===== src/rtl/ram_portb_arbiter.sv =====
// rtl/ram_portb_arbiter.sv - port-B arbiter/sequencer for the data RAM (display vs UART loader)
module ram_portb_arbiter #(
    parameter int ADDR_W   = 11,
    parameter int DATA_W   = 32,
    parameter int DEPTH    = 2048,
    parameter int MAX_WAIT = 8
) (
    input  logic              clk,
    input  logic              rst,
    input  logic              disp_req,
    input  logic [ADDR_W-1:0] disp_addr,
    output logic              disp_gnt,
    output logic              disp_rvalid,
    output logic [DATA_W-1:0] disp_rdata,
    input  logic              ld_req,
    input  logic              ld_we,
    input  logic [ADDR_W-1:0] ld_addr,
    input  logic [DATA_W-1:0] ld_wdata,
    output logic              ld_gnt,
    output logic              ld_rvalid,
    output logic [DATA_W-1:0] ld_rdata,
    output logic              ld_err,
    output logic [ADDR_W-1:0] ram_addr_b,
    output logic [DATA_W-1:0] ram_data_b,
    output logic              ram_wren_b,
    input  logic [DATA_W-1:0] ram_q_b
);

    typedef enum logic [1:0] {OWN_NONE, OWN_DISP, OWN_LOAD} owner_t;

    localparam logic [7:0]      MAX_W   = 8'(MAX_WAIT);
    localparam logic [ADDR_W:0] DEPTH_L = (ADDR_W+1)'(DEPTH);

    logic [7:0]        starve_cnt;
    owner_t            rd_owner;
    owner_t            owner_d;
    logic              oor;
    logic              ld_in_range;
    logic [ADDR_W-1:0] addr_q;
    logic [DATA_W-1:0] disp_rdata_q;
    logic [DATA_W-1:0] ld_rdata_q;

    assign ld_in_range = ({1'b0, ld_addr} < DEPTH_L);

    // Fixed priority to the display unless the loader has waited MAX_WAIT cycles; no grants in reset
    always_comb begin
        disp_gnt = 1'b0;
        ld_gnt   = 1'b0;
        if (!rst) begin
            if (ld_req && (!disp_req || starve_cnt == MAX_W))
                ld_gnt = 1'b1;
            else if (disp_req)
                disp_gnt = 1'b1;
        end
    end

    // Port mux; when idle the address holds the last driven value
    always_comb begin
        ram_addr_b = addr_q;
        ram_data_b = ld_wdata;
        ram_wren_b = 1'b0;
        owner_d    = OWN_NONE;
        if (ld_gnt) begin
            ram_addr_b = ld_addr;
            ram_wren_b = ld_we && ld_in_range;
            if (!ld_we)
                owner_d = OWN_LOAD;
        end else if (disp_gnt) begin
            ram_addr_b = disp_addr;
            owner_d    = OWN_DISP;
        end
    end

    // Read return routing: one cycle after the grant, to whoever issued the read
    always_comb begin
        disp_rvalid = (rd_owner == OWN_DISP);
        ld_rvalid   = (rd_owner == OWN_LOAD);
        disp_rdata  = disp_rvalid ? ram_q_b : disp_rdata_q;
        if (ld_rvalid)
            ld_rdata = oor ? {DATA_W{1'b1}} : ram_q_b;
        else
            ld_rdata = ld_rdata_q;
    end

    // State: address mirror, starvation counter, read owner, held read data, sticky error
    always_ff @(posedge clk or posedge rst) begin
        if (rst) begin
            addr_q       <= '0;
            starve_cnt   <= '0;
            rd_owner     <= OWN_NONE;
            oor          <= 1'b0;
            ld_err       <= 1'b0;
            disp_rdata_q <= '0;
            ld_rdata_q   <= '0;
        end else begin
            if (disp_gnt || ld_gnt)
                addr_q <= ram_addr_b;
            if (ld_req && !ld_gnt)
                starve_cnt <= (starve_cnt == MAX_W) ? starve_cnt : starve_cnt + 8'd1;
            else
                starve_cnt <= '0;
            rd_owner <= owner_d;
            oor      <= ld_gnt && !ld_in_range;
            if (ld_gnt && !ld_in_range)
                ld_err <= 1'b1;
            if (disp_rvalid)
                disp_rdata_q <= disp_rdata;
            if (ld_rvalid)
                ld_rdata_q <= ld_rdata;
        end
    end

endmodule


===== config.mk =====
export PLATFORM = ihp-sg13g2
export DESIGN_NAME = ram_portb_arbiter
export DESIGN_NICKNAME = d
export VERILOG_FILES = /design/src/rtl/ram_portb_arbiter.sv
export SDC_FILE = /design/constraint.sdc
export NUM_CORES = 1
export LEC_CHECK = 0
export BUFFER_PORTS_ARGS = -buffer_cell sg13g2_buf_4
export CAP_MARGIN = 25
export CORE_AREA = 18 18 185 188
export DETAILED_ROUTE_END_ITERATION = 10
export DIE_AREA = 0 0 203 206
export HOLD_SLACK_MARGIN = 0.12
export PLACE_DENSITY = 0.59
export RECOVER_POWER = 100
export SLEW_MARGIN = 20
export SYNTH_ARGS = -nofsm -noshare
export SYNTH_HDL_FRONTEND = slang
export SYNTH_SLANG_ARGS = --single-unit

===== constraint.sdc =====
create_clock -name clk -period 5.5 [get_ports clk]
set_input_delay 0.275 -clock clk [delete_from_list [all_inputs] [get_ports clk]]
set_output_delay 0.275 -clock clk [all_outputs]
set_load 0.01 [all_outputs]

After elaboration in Yosys (flattened, before gate mapping)
Cells that the tools add are included.

storage, ports and cells
  latch bits = 0
  memory bits (read-only) = 0
  RAM bits = 0
  word-level logic and storage cells = 31
  bits of input ports = 91
  memories = 0
  output and inout bits = 113
  register bits after elaboration = 85

cells by class
  equality and inequality tests = 4
  add/sub/neg operators = 1
  reductions and logical operators = 6
  muxes and demuxes = 15
  magnitude comparators = 0
  shift-type cells = 0
  divide/modulo/power cells = 0
  bitwise operators = 0
  multipliers = 0

operators by type and width
  operator               number
  $mux W32               2
  $mux W11               2
  $mux W8                2
  $add A8 B1 Y8 const B  1
  $eq A8 B4 Y1 const B   1
  $mux W1                7
  $mux W2                2
  $eq A2 B1 Y1 const B   1
  $eq A2 B2 Y1 const B   1
  $logic_and A1 B1 Y1    2
  $logic_not A1 Y1       2
  $logic_or A1 B1 Y1     2
  $ne A2 B2 Y1 const B   1

Logic depth before layout (Yosys ltp)
Gate-level depths: netlist of the first run.

  word-level depth = 8
  gate-level depth with buffers = 8
  gate-level depth less buffers = 5

Worst setup path after synthesis of the first run
Ideal clock, no wire load.

  path kind = input to output
  from = input rst
  to = output ram_addr_b[10]
  stages = 6
  arrival time = 2.158 ns
  data required time = 5.225 ns
  setup slack = 3.067 ns
  cells stage by stage = inv_1 nand2_1 a21o_1 buf_8 buf_16 o21ai_1

on the way
  cells in the longest elaborated chain, start to end = 3

RTL lines
  item             RTL line  text
  start, declared  9         input logic rst,
  $mux W1          49        if (!rst) begin
  $mux W11         68        end else if (disp_gnt) begin
  $mux W11 *       63        if (ld_gnt) begin
  end, declared    23        output logic [ADDR_W-1:0] ram_addr_b,

Mark *: on every way between the ends. The rest lies on a longest branch, timed or not.

Worst setup path after layout of the first run
  from = register rd_owner[0]
  to = output disp_rdata[25]

on the way
  cells in the longest elaborated chain, start to end = 2

RTL lines
  item                    RTL line  text
  start, declared         35        owner_t rd_owner;
  start signal, assigned  102       rd_owner <= owner_d;
  $eq A2 B1 Y1            76        disp_rvalid = (rd_owner == OWN_DISP);
  $mux W32                78        disp_rdata = disp_rvalid ? ram_q_b : disp_rdata_q;
  end, declared           14        output logic [DATA_W-1:0] disp_rdata,

No other way between the ends.

==> flow_metrics.env, run 1 <==
export IMPL_grt_overflow=0
export IMPL_worst_r2r_startpoint="rd_owner[0]"
export IMPL_drt_initial_drc_count=116
export IMPL_drv_max_cap_violation_count=0
export IMPL_routed_wirelength_um=16100
export IMPL_layout_area_overhead_vs_synth_pct=27.60
export IMPL_critical_path_startpoint_type="flop"
export IMPL_dp_hpwl_um=13010
export IMPL_fin_tns_setup_ns=0
export IMPL_ctsHoldBuffers=0
export IMPL_worst_slew_pin_slew_ns=0.3430
export IMPL_detailroute_wirelength_metal4_um=157
export IMPL_cpPeakStageDelay_ns=0.27
export IMPL_detail_route_wl_per_cell_um=29.66
export IMPL_floorplan_initialDensity_pct=29.61
export IMPL_hold_start="ld_we"
export IMPL_vdd_ir_drop_worst_uv=2166
export IMPL_cts_root_buffer="sg13g2_buf_8"
export IMPL_layout_drive_gt1_share_pct=13.63
export IMPL_data_arrival_critical_path_ns=2.02
export IMPL_timing_critical_path_to_type="output pin"
export IMPL_synth_sequential_area_ratio_pct=50.76
export IMPL_path_max_fanout=8
export IMPL_fanout_violations=1
export IMPL_total_iterations_of_the_first_detailed_routing_run=4
export IMPL_worst_r2r_setup_slack_ns=3.63
export IMPL_crit_chain="nor2b_1, buf_1, buf_1, buf_1, buf_1, mux2_1, dlygate4sd2_1"
export IMPL_worst_path_most_repeated_cell="sg13g2_buf_1"
export IMPL_synth_fp_nets=485
export IMPL_core_area_mm2=0.02770
export IMPL_highest_count_cells_in_the_layout_ignoring_fill_and_taps="128 x sg13g2_mux2_1, 85 x sg13g2_dfrbpq_1, 75 x sg13g2_buf_1, 57 x sg13g2_buf_4, 50 x sg13g2_dlygate4sd2_1"
export IMPL_ctsLongestPathBuffers=2
export IMPL_hold_viol=0
export IMPL_vias=3189
export IMPL_numPortBuffers=138
export IMPL_ys_ff_latch=85
export IMPL_tap_cells=0
export IMPL_cp_num_buf_inv=5
export IMPL_grt_first_pass_wirelength_um=24540
export IMPL_leakage_component_of_the_power_nw=1151
export IMPL_mappedNetlistArea_mm2=0.008203
export IMPL_power_density_mw_per_mm2=186.2
export IMPL_detailroute_wirelength_metal3_um=7796
export IMPL_outcome="complete, but fails checks"
export IMPL_violations="fanout limit"
export IMPL_hold_path_depth=2
export IMPL_synth_area_per_cell_um2=20.82
export IMPL_drc=0
export IMPL_design_final_nets=625
export IMPL_cts_clk_slew_worst_paths_ns=0.03
export IMPL_max_slew_margin_pct=86.32
export IMPL_vias_per_cell=5.873
export IMPL_antennaDiodeCount=0
export IMPL_worst_r2r_path_cells=7
export IMPL_worst_hold_end="rd_owner[1]"
export IMPL_critical_path_slowest_cell="sg13g2_nor2b_1"
export IMPL_clock_sinks=85
export IMPL_dominantRegCellSynth="sg13g2_dfrbpq_1"
export IMPL_timing_max_transition_violations_final=0
export IMPL_crit_path_required_time_ns=5.22
export IMPL_synth_cell_type_count=28
export IMPL_rr_endpoint="disp_rdata_q[11]"
export IMPL_clock_fmax_mhz=435.4
export IMPL_die_h_um=206
export IMPL_area_enclosed_by_the_die_boundary_mm2=0.04182
export IMPL_placement_rows=44
export IMPL_delay_heaviest_family_cp="buffers and inverters"
export IMPL_period_needed_ns=2.297
export IMPL_fillcell_total=1711
export IMPL_cts_repair_resized=0
export IMPL_layout_commonest_cell="sg13g2_mux2_1"
export IMPL_grt_max_degree=17
export IMPL_clk_insertion_delay_late_ns=0.31
export IMPL_ctsHtreeMaxLevel=4
export IMPL_syn_inst=394
export IMPL_worst_clock_skew_ns=0.01268
export IMPL_routedLengthmetal2_um=8149
export IMPL_layout_core_utilization_pct=37.78
export IMPL_numCtsBuffers=17
export IMPL_dieWidth_um=203
export IMPL_grt_setup_unrepaired="no"
export IMPL_antenna_found_initial=0
export IMPL_yosysWarnings=1
export IMPL_share_of_the_clock_period_used_by_the_worst_path_after_layout_pct=41.76
export IMPL_finalWeightedCongestion=0.5728
export IMPL_tritoncts_clock_tree="built"
export IMPL_grt_pass1_vias=3665
export IMPL_path_class="flop to output pin"
export IMPL_post_cts_setup_buffer_count=0
export IMPL_hold_path_class="input port to flop"
export IMPL_floorplan_io_pins=204
export IMPL_setup_viol_count_final=0
export IMPL_drt_antenna_violating_nets=0
export IMPL_grtUsageTotal_pct=5.260
per-layer routing:
metal	track usage, %	vias to the layer above	part of all wire, %
Metal5	0	-	0
Metal4	0.2483	0	0.97
Metal3	9.223	34	48
Metal2	11.89	1460	51
Metal1	-	1695	-
metrics by stage:
stage | setup slack (ns) | hold slack, ns | total power, W | instances | instance area, µm²
finish | 3.203 | 0.1297 | 0.001949 | 543 | 10470
global route | 3.034 | 0.1238 | 0.002026 | 543 | 10470
CTS | 3.305 | 0.1223 | 0.002014 | 543 | 10700
detailed placement | 3.590 | 0.3097 | 0.001362 | 515 | 9894
global placement | 3.671 | 0.3083 | 0.001358 | 515 | 9894
floorplan | 3.067 | 0.2986 | 0.001181 | 394 | 8203
cells by family (layout without fill, tap and decap cells):
kind of cell,after synthesis,count (layout),share of synthesized area [%]
AND/OR/NAND/NOR,49,49,5.242
XOR/XNOR,7,7,1.239
other,1,1,0.08848
buffers and inverters,86,235,9.356
flip-flops,85,85,50.76
AO/OA/AOI/OAI,38,38,4.998
multiplexers,128,128,28.31
sequential cells by signal, indices dropped and copies added, names as in the netlist:
| register | count |
|---|---|
| disp_rdata_q | 32 |
| ld_rdata_q | 32 |
| addr_q | 11 |
| starve_cnt | 8 |
| rd_owner | 2 |
where the power goes:
part / internal (W) / switching [W] / total, W
combinational: 0.000185 / 0.000124 / 0.000309
clock: 0.000441 / 0.000203 / 0.000645
sequential: 0.000962 / 0.0000322 / 0.000995
cells in the mapped netlist, types with 2 or more instances:
master           instances  area, µm²
sg13g2_buf_1            40      290.3
sg13g2_inv_1            25      136.1
sg13g2_and2_1            2      18.14
sg13g2_nor2_1           20      145.2
sg13g2_mux2_1          128       2322
sg13g2_o21ai_1          23      208.7
sg13g2_dfrbpq_1         85       4164
sg13g2_buf_8             5      117.9
sg13g2_nand3_1           3      27.22
sg13g2_xnor2_1           2      29.03
sg13g2_a221oi_1         11      159.7
sg13g2_a21oi_1           2      18.14
sg13g2_nor2b_1           2      18.14
sg13g2_nor3_1           11      99.79
sg13g2_nand2_1           3      21.77
sg13g2_nand2b_1          3      27.22
sg13g2_buf_2            13      117.9
sg13g2_buf_16            2      90.72
sg13g2_xor2_1            5      72.58
how the worst max path moves through the flow:
stage / startpoint / to / slack (ns) / cells past startpoint
finish: rd_owner[0] / disp_rdata[25] / 3.20 / 7
global route: rd_owner[0] / disp_rdata[11] / 3.03 / 7
CTS: rd_owner[0] / disp_rdata[11] / 3.31 / 7
detailed placement: rd_owner[0] / disp_rdata_q[11] / 3.59 / 7
global placement: rd_owner[0] / disp_rdata_q[23] / 3.67 / 7
floorplan: rst / ram_addr_b[10] / 3.07 / 6
area by class of cell:
cell class                      instances  area (µm²)  area share (%)
Clock buffer                           17       749.3           7.159
Timing Repair Buffer                  182        2097           20.04
Multi-Input combinational cell        222        3253           31.08
Tie cell                                1       7.258         0.06934
Clock inverter                         11       59.88          0.5720
Sequential cell                        85        4164           39.78
Inverter                               25       136.1           1.300
No activity file was read; power rests on OpenSTA's default activity.
==> run 2: changes to the inputs <==
--- a/config.mk
+++ b/config.mk
@@ -5,13 +5,14 @@
 export SDC_FILE = /design/constraint.sdc
 export NUM_CORES = 1
 export LEC_CHECK = 0
+export ABC_AREA = 1
 export BUFFER_PORTS_ARGS = -buffer_cell sg13g2_buf_4
 export CAP_MARGIN = 25
-export CORE_AREA = 18 18 185 188
+export CORE_AREA = 18 18 177 180
 export DETAILED_ROUTE_END_ITERATION = 10
-export DIE_AREA = 0 0 203 206
+export DIE_AREA = 0 0 195 198
 export HOLD_SLACK_MARGIN = 0.12
-export PLACE_DENSITY = 0.59
+export PLACE_DENSITY = 0.6
 export RECOVER_POWER = 100
 export SLEW_MARGIN = 20
 export SYNTH_ARGS = -nofsm -noshare
==> constraint.sdc (replaced) <==
create_clock -name clk -period 2.3 [get_ports clk]
set_input_delay 0.115 -clock clk [delete_from_list [all_inputs] [get_ports clk]]
set_output_delay 0.115 -clock clk [all_outputs]
set_load 0.01 [all_outputs]
==> run 2 against run 1 <==
  * The run still ends with fanout limit unresolved
  * Clock skew decreased by 0.0089 ns
  * Non-clock buffer count increased by 66
  * Sequential share of layout area fell by 2.0 points
  * Clock-buffer cell count unchanged
  * Global-route usage increased by 0.61 points
  * Routed wire length up 4.4%
==> flow_metrics.env, run 2 <==
export IMPL_floorplan_io_pins=204
export IMPL_dieWidth_um=195
export IMPL_grt_overflow=0
export IMPL_fin_tns_setup_ns=0
export IMPL_dominantRegCellSynth="sg13g2_dfrbpq_1"
export IMPL_cts_clk_slew_worst_paths_ns=0.03
export IMPL_worst_clock_skew_ns=0.003762
export IMPL_dp_hpwl_um=13390
export IMPL_vdd_ir_drop_worst_uv=3782
export IMPL_yosys_top_cells_area="sg13g2_dfrbpq_1 56%, sg13g2_a21oi_1 8.1%, sg13g2_o21ai_1 8.1%"
export IMPL_xor_and_xnor_fraction_of_the_mapped_netlist_area_pct=0.7816
export IMPL_cts_repair_resized=0
export IMPL_die_h_um=198
export IMPL_synth_sequential_area_ratio_pct=56.06
export IMPL_synth_top_cell_area_share_pct=56.06
export IMPL_synth_cells_most_frequent="85 x sg13g2_dfrbpq_1, 66 x sg13g2_a21oi_1, 66 x sg13g2_o21ai_1"
export IMPL_drc=0
export IMPL_grt_first_pass_wirelength_um=26240
export IMPL_drt_initial_drc_count=135
export IMPL_grt_setup_unrepaired="no"
export IMPL_synth_simple_gate_area_share_pct=16.95
export IMPL_grt_max_degree=17
export IMPL_crit_path_required_time_ns=2.47
export IMPL_max_slew_margin_pct=87.49
export IMPL_synth_area_per_cell_um2=15.44
export IMPL_setup_viol_count_final=0
export IMPL_synth_cell_type_count=20
export IMPL_data_arrival_critical_path_ns=1.99
export IMPL_synthMuxAreaShare_pct=0
export IMPL_drv_max_cap_violation_count=0
export IMPL_ctsLongestPathBuffers=2
export IMPL_synth_comb_area_leader="simple AND/OR/NAND/NOR gates"
export IMPL_finalWeightedCongestion=0.5763
export IMPL_area_of_all_placed_cells_without_fillers_mm2=0.01103
export IMPL_fillcell_total=1497
export IMPL_clock_sinks=85
export IMPL_crit_chain="inv_1, nand2_1, nor2_1, nand2_1, nand2_1, nand2_1, nand3_1, dlygate4sd3_1, nand3_1, dlygate4sd3_1"
export IMPL_drt_antenna_violating_nets=0
export IMPL_syn_inst=481
export IMPL_hold_viol=0
export IMPL_worst_path_most_repeated_cell="sg13g2_nand2_1"
export IMPL_grtUsageTotal_pct=5.867
export IMPL_cp_num_buf_inv=3
export IMPL_total_iterations_of_the_first_detailed_routing_run=4
export IMPL_numCtsBuffers=17
export IMPL_numPortBuffers=138
export IMPL_placement_cell_area_mm2=0.009335
export IMPL_outcome="complete, but fails checks"
export IMPL_path_max_fanout=7
export IMPL_post_synth_top_count_cell="sg13g2_dfrbpq_1"
export IMPL_worst_slew_pin_slew_ns=0.3136
export IMPL_layout_commonest_cell="sg13g2_dfrbpq_1"
export IMPL_timing_critical_path_to_type="flop"
export IMPL_fanout_violations=1
export IMPL_critical_path_startpoint_type="flop"
export IMPL_critical_path_slowest_cell="sg13g2_dlygate4sd3_1"
export IMPL_cts_root_buffer="sg13g2_buf_8"
export IMPL_clock_fmax_mhz=549.1
export IMPL_floorplan_initialDensity_pct=29.54
export IMPL_share_of_the_clock_period_used_by_the_worst_path_after_layout_pct=79.18
export IMPL_vias=3859
export IMPL_synth_compound_area_share_pct=16.12
export IMPL_antenna_found_initial=0
export IMPL_layout_area_overhead_vs_synth_pct=48.51
export IMPL_antennaDiodeCount=0
export IMPL_synth_fp_nets=572
export IMPL_tritoncts_clock_tree="built"
export IMPL_layout_cells_non_filler=696
export IMPL_ys_ff_latch=85
export IMPL_highest_count_cells_in_the_layout_ignoring_fill_and_taps="85 x sg13g2_dfrbpq_1, 75 x sg13g2_dlygate4sd2_1, 66 x sg13g2_a21oi_1, 66 x sg13g2_o21ai_1, 59 x sg13g2_dlygate4sd3_1"
export IMPL_hold_path_class="input port to flop"
export IMPL_total_power_w=0.004618
export IMPL_tap_cells=0
export IMPL_period_needed_ns=1.821
export IMPL_mappedNetlistArea_mm2=0.007428
export IMPL_grt_pass1_vias=4082
export IMPL_synth_top_cell_by_area="sg13g2_dfrbpq_1"
export IMPL_design_final_nets=778
export IMPL_yosysWarnings=1
export IMPL_ctsHtreeMaxLevel=4
export IMPL_clk_insertion_delay_late_ns=0.29
export IMPL_core_area_mm2=0.02515
export IMPL_dp_cells=609
export IMPL_cpPeakStageDelay_ns=0.39
export IMPL_power_density_mw_per_mm2=418.7
export IMPL_layout_core_utilization_pct=43.87
export IMPL_violations="fanout limit"
export IMPL_layout_drive_gt1_share_pct=12.36
export IMPL_timing_max_transition_violations_final=0
export IMPL_detail_route_wl_per_cell_um=24.16
export IMPL_path_class="flop to flop"
export IMPL_placement_rows=42
export IMPL_area_enclosed_by_the_die_boundary_mm2=0.03861
export IMPL_leakage_component_of_the_power_nw=969.3
export IMPL_delay_heaviest_family_cp="buffers and inverters"
export IMPL_largest_registers="disp_rdata_q (32), ld_rdata_q (32), addr_q (11)"
export IMPL_post_cts_setup_buffer_count=0
export IMPL_routed_wirelength_um=16820
export IMPL_vias_per_cell=5.545
-- run 2: layout make-up --
cell class | count | area [µm²] | share of cell area (%)
Sequential cell | 85 | 4164 | 37.75
Timing Repair Buffer | 248 | 3293 | 29.85
Multi-Input combinational cell | 288 | 2493 | 22.60
Clock buffer | 17 | 749.3 | 6.793
Inverter | 46 | 264.9 | 2.401
Clock inverter | 11 | 59.88 | 0.5428
Tie cell | 1 | 7.258 | 0.06579
-- run 2: per-stage QoR --
stage	hold slack, ns	worst slack (ns)
after global placement	0.2300	0.9879
after floorplan	0.1709	0.1755
after global routing	0.1937	0.2952
after CTS	0.1247	0.6542
after detailed placement	0.2300	0.9239
final	0.1716	0.4789
-- run 2: what timing repair did --
action | 4_1_cts | 5_1_grt
hold endpoints to repair | 84 | 0
setup endpoints to repair | 0 | 0
hold buffers | 59 | 0
-- run 2: worst min-delay path, cell delays in order --
cell and delay, ns:
sg13g2_buf_4 0.06, sg13g2_nor2b_1 0.10, sg13g2_and2_1 0.13
-- run 2: kinds of logic (layout without fill, tap and decap cells) --
family | count (synthesis) | after routing
xor gates and xnor gates | 4 | 4
other | 1 | 1
AOI/OAI and AO/OA | 132 | 132
DFF | 85 | 85
and+or+nand+nor | 152 | 152
buffers and inverters | 107 | 322
-- run 2: per-layer routing --
metal | wire (µm) | up-vias | part of all wire, % | GRT usage, %
Metal1 | - | 2046 | - | -
Metal2 | 8635 | 1752 | 51 | 13.73
Metal3 | 8008 | 61 | 48 | 10.03
Metal4 | 174 | 0 | 1.0 | 0.1391
Metal5 | 0 | - | 0 | 0
-- run 2: where the power goes --
part	total, W	internal (W)	switching, W
logic	0.000776	0.000402	0.000373
clock network	0.00152	0.00105	0.000464
registers	0.00232	0.00228	0.0000397
-- run 2: worst paths after layout --
| path | start | to | slack (ns) | cells past startpoint |
|---|---|---|---|---|
| worst min-delay path | disp_req | rd_owner[0] | 0.17 | 3 |
| worst min register to register | ld_rdata_q[2] | ld_rdata_q[2] | 0.29 | 2 |
| min in group asynchronous | rst | addr_q[9] | 0.46 | 3 |
| worst max register to register | starve_cnt[4] | addr_q[10] | 0.48 | 10 |
| max in group asynchronous | rst | disp_rdata_q[9] | 1.08 | 6 |
| worst max-delay path | starve_cnt[4] | addr_q[10] | 0.48 | 10 |
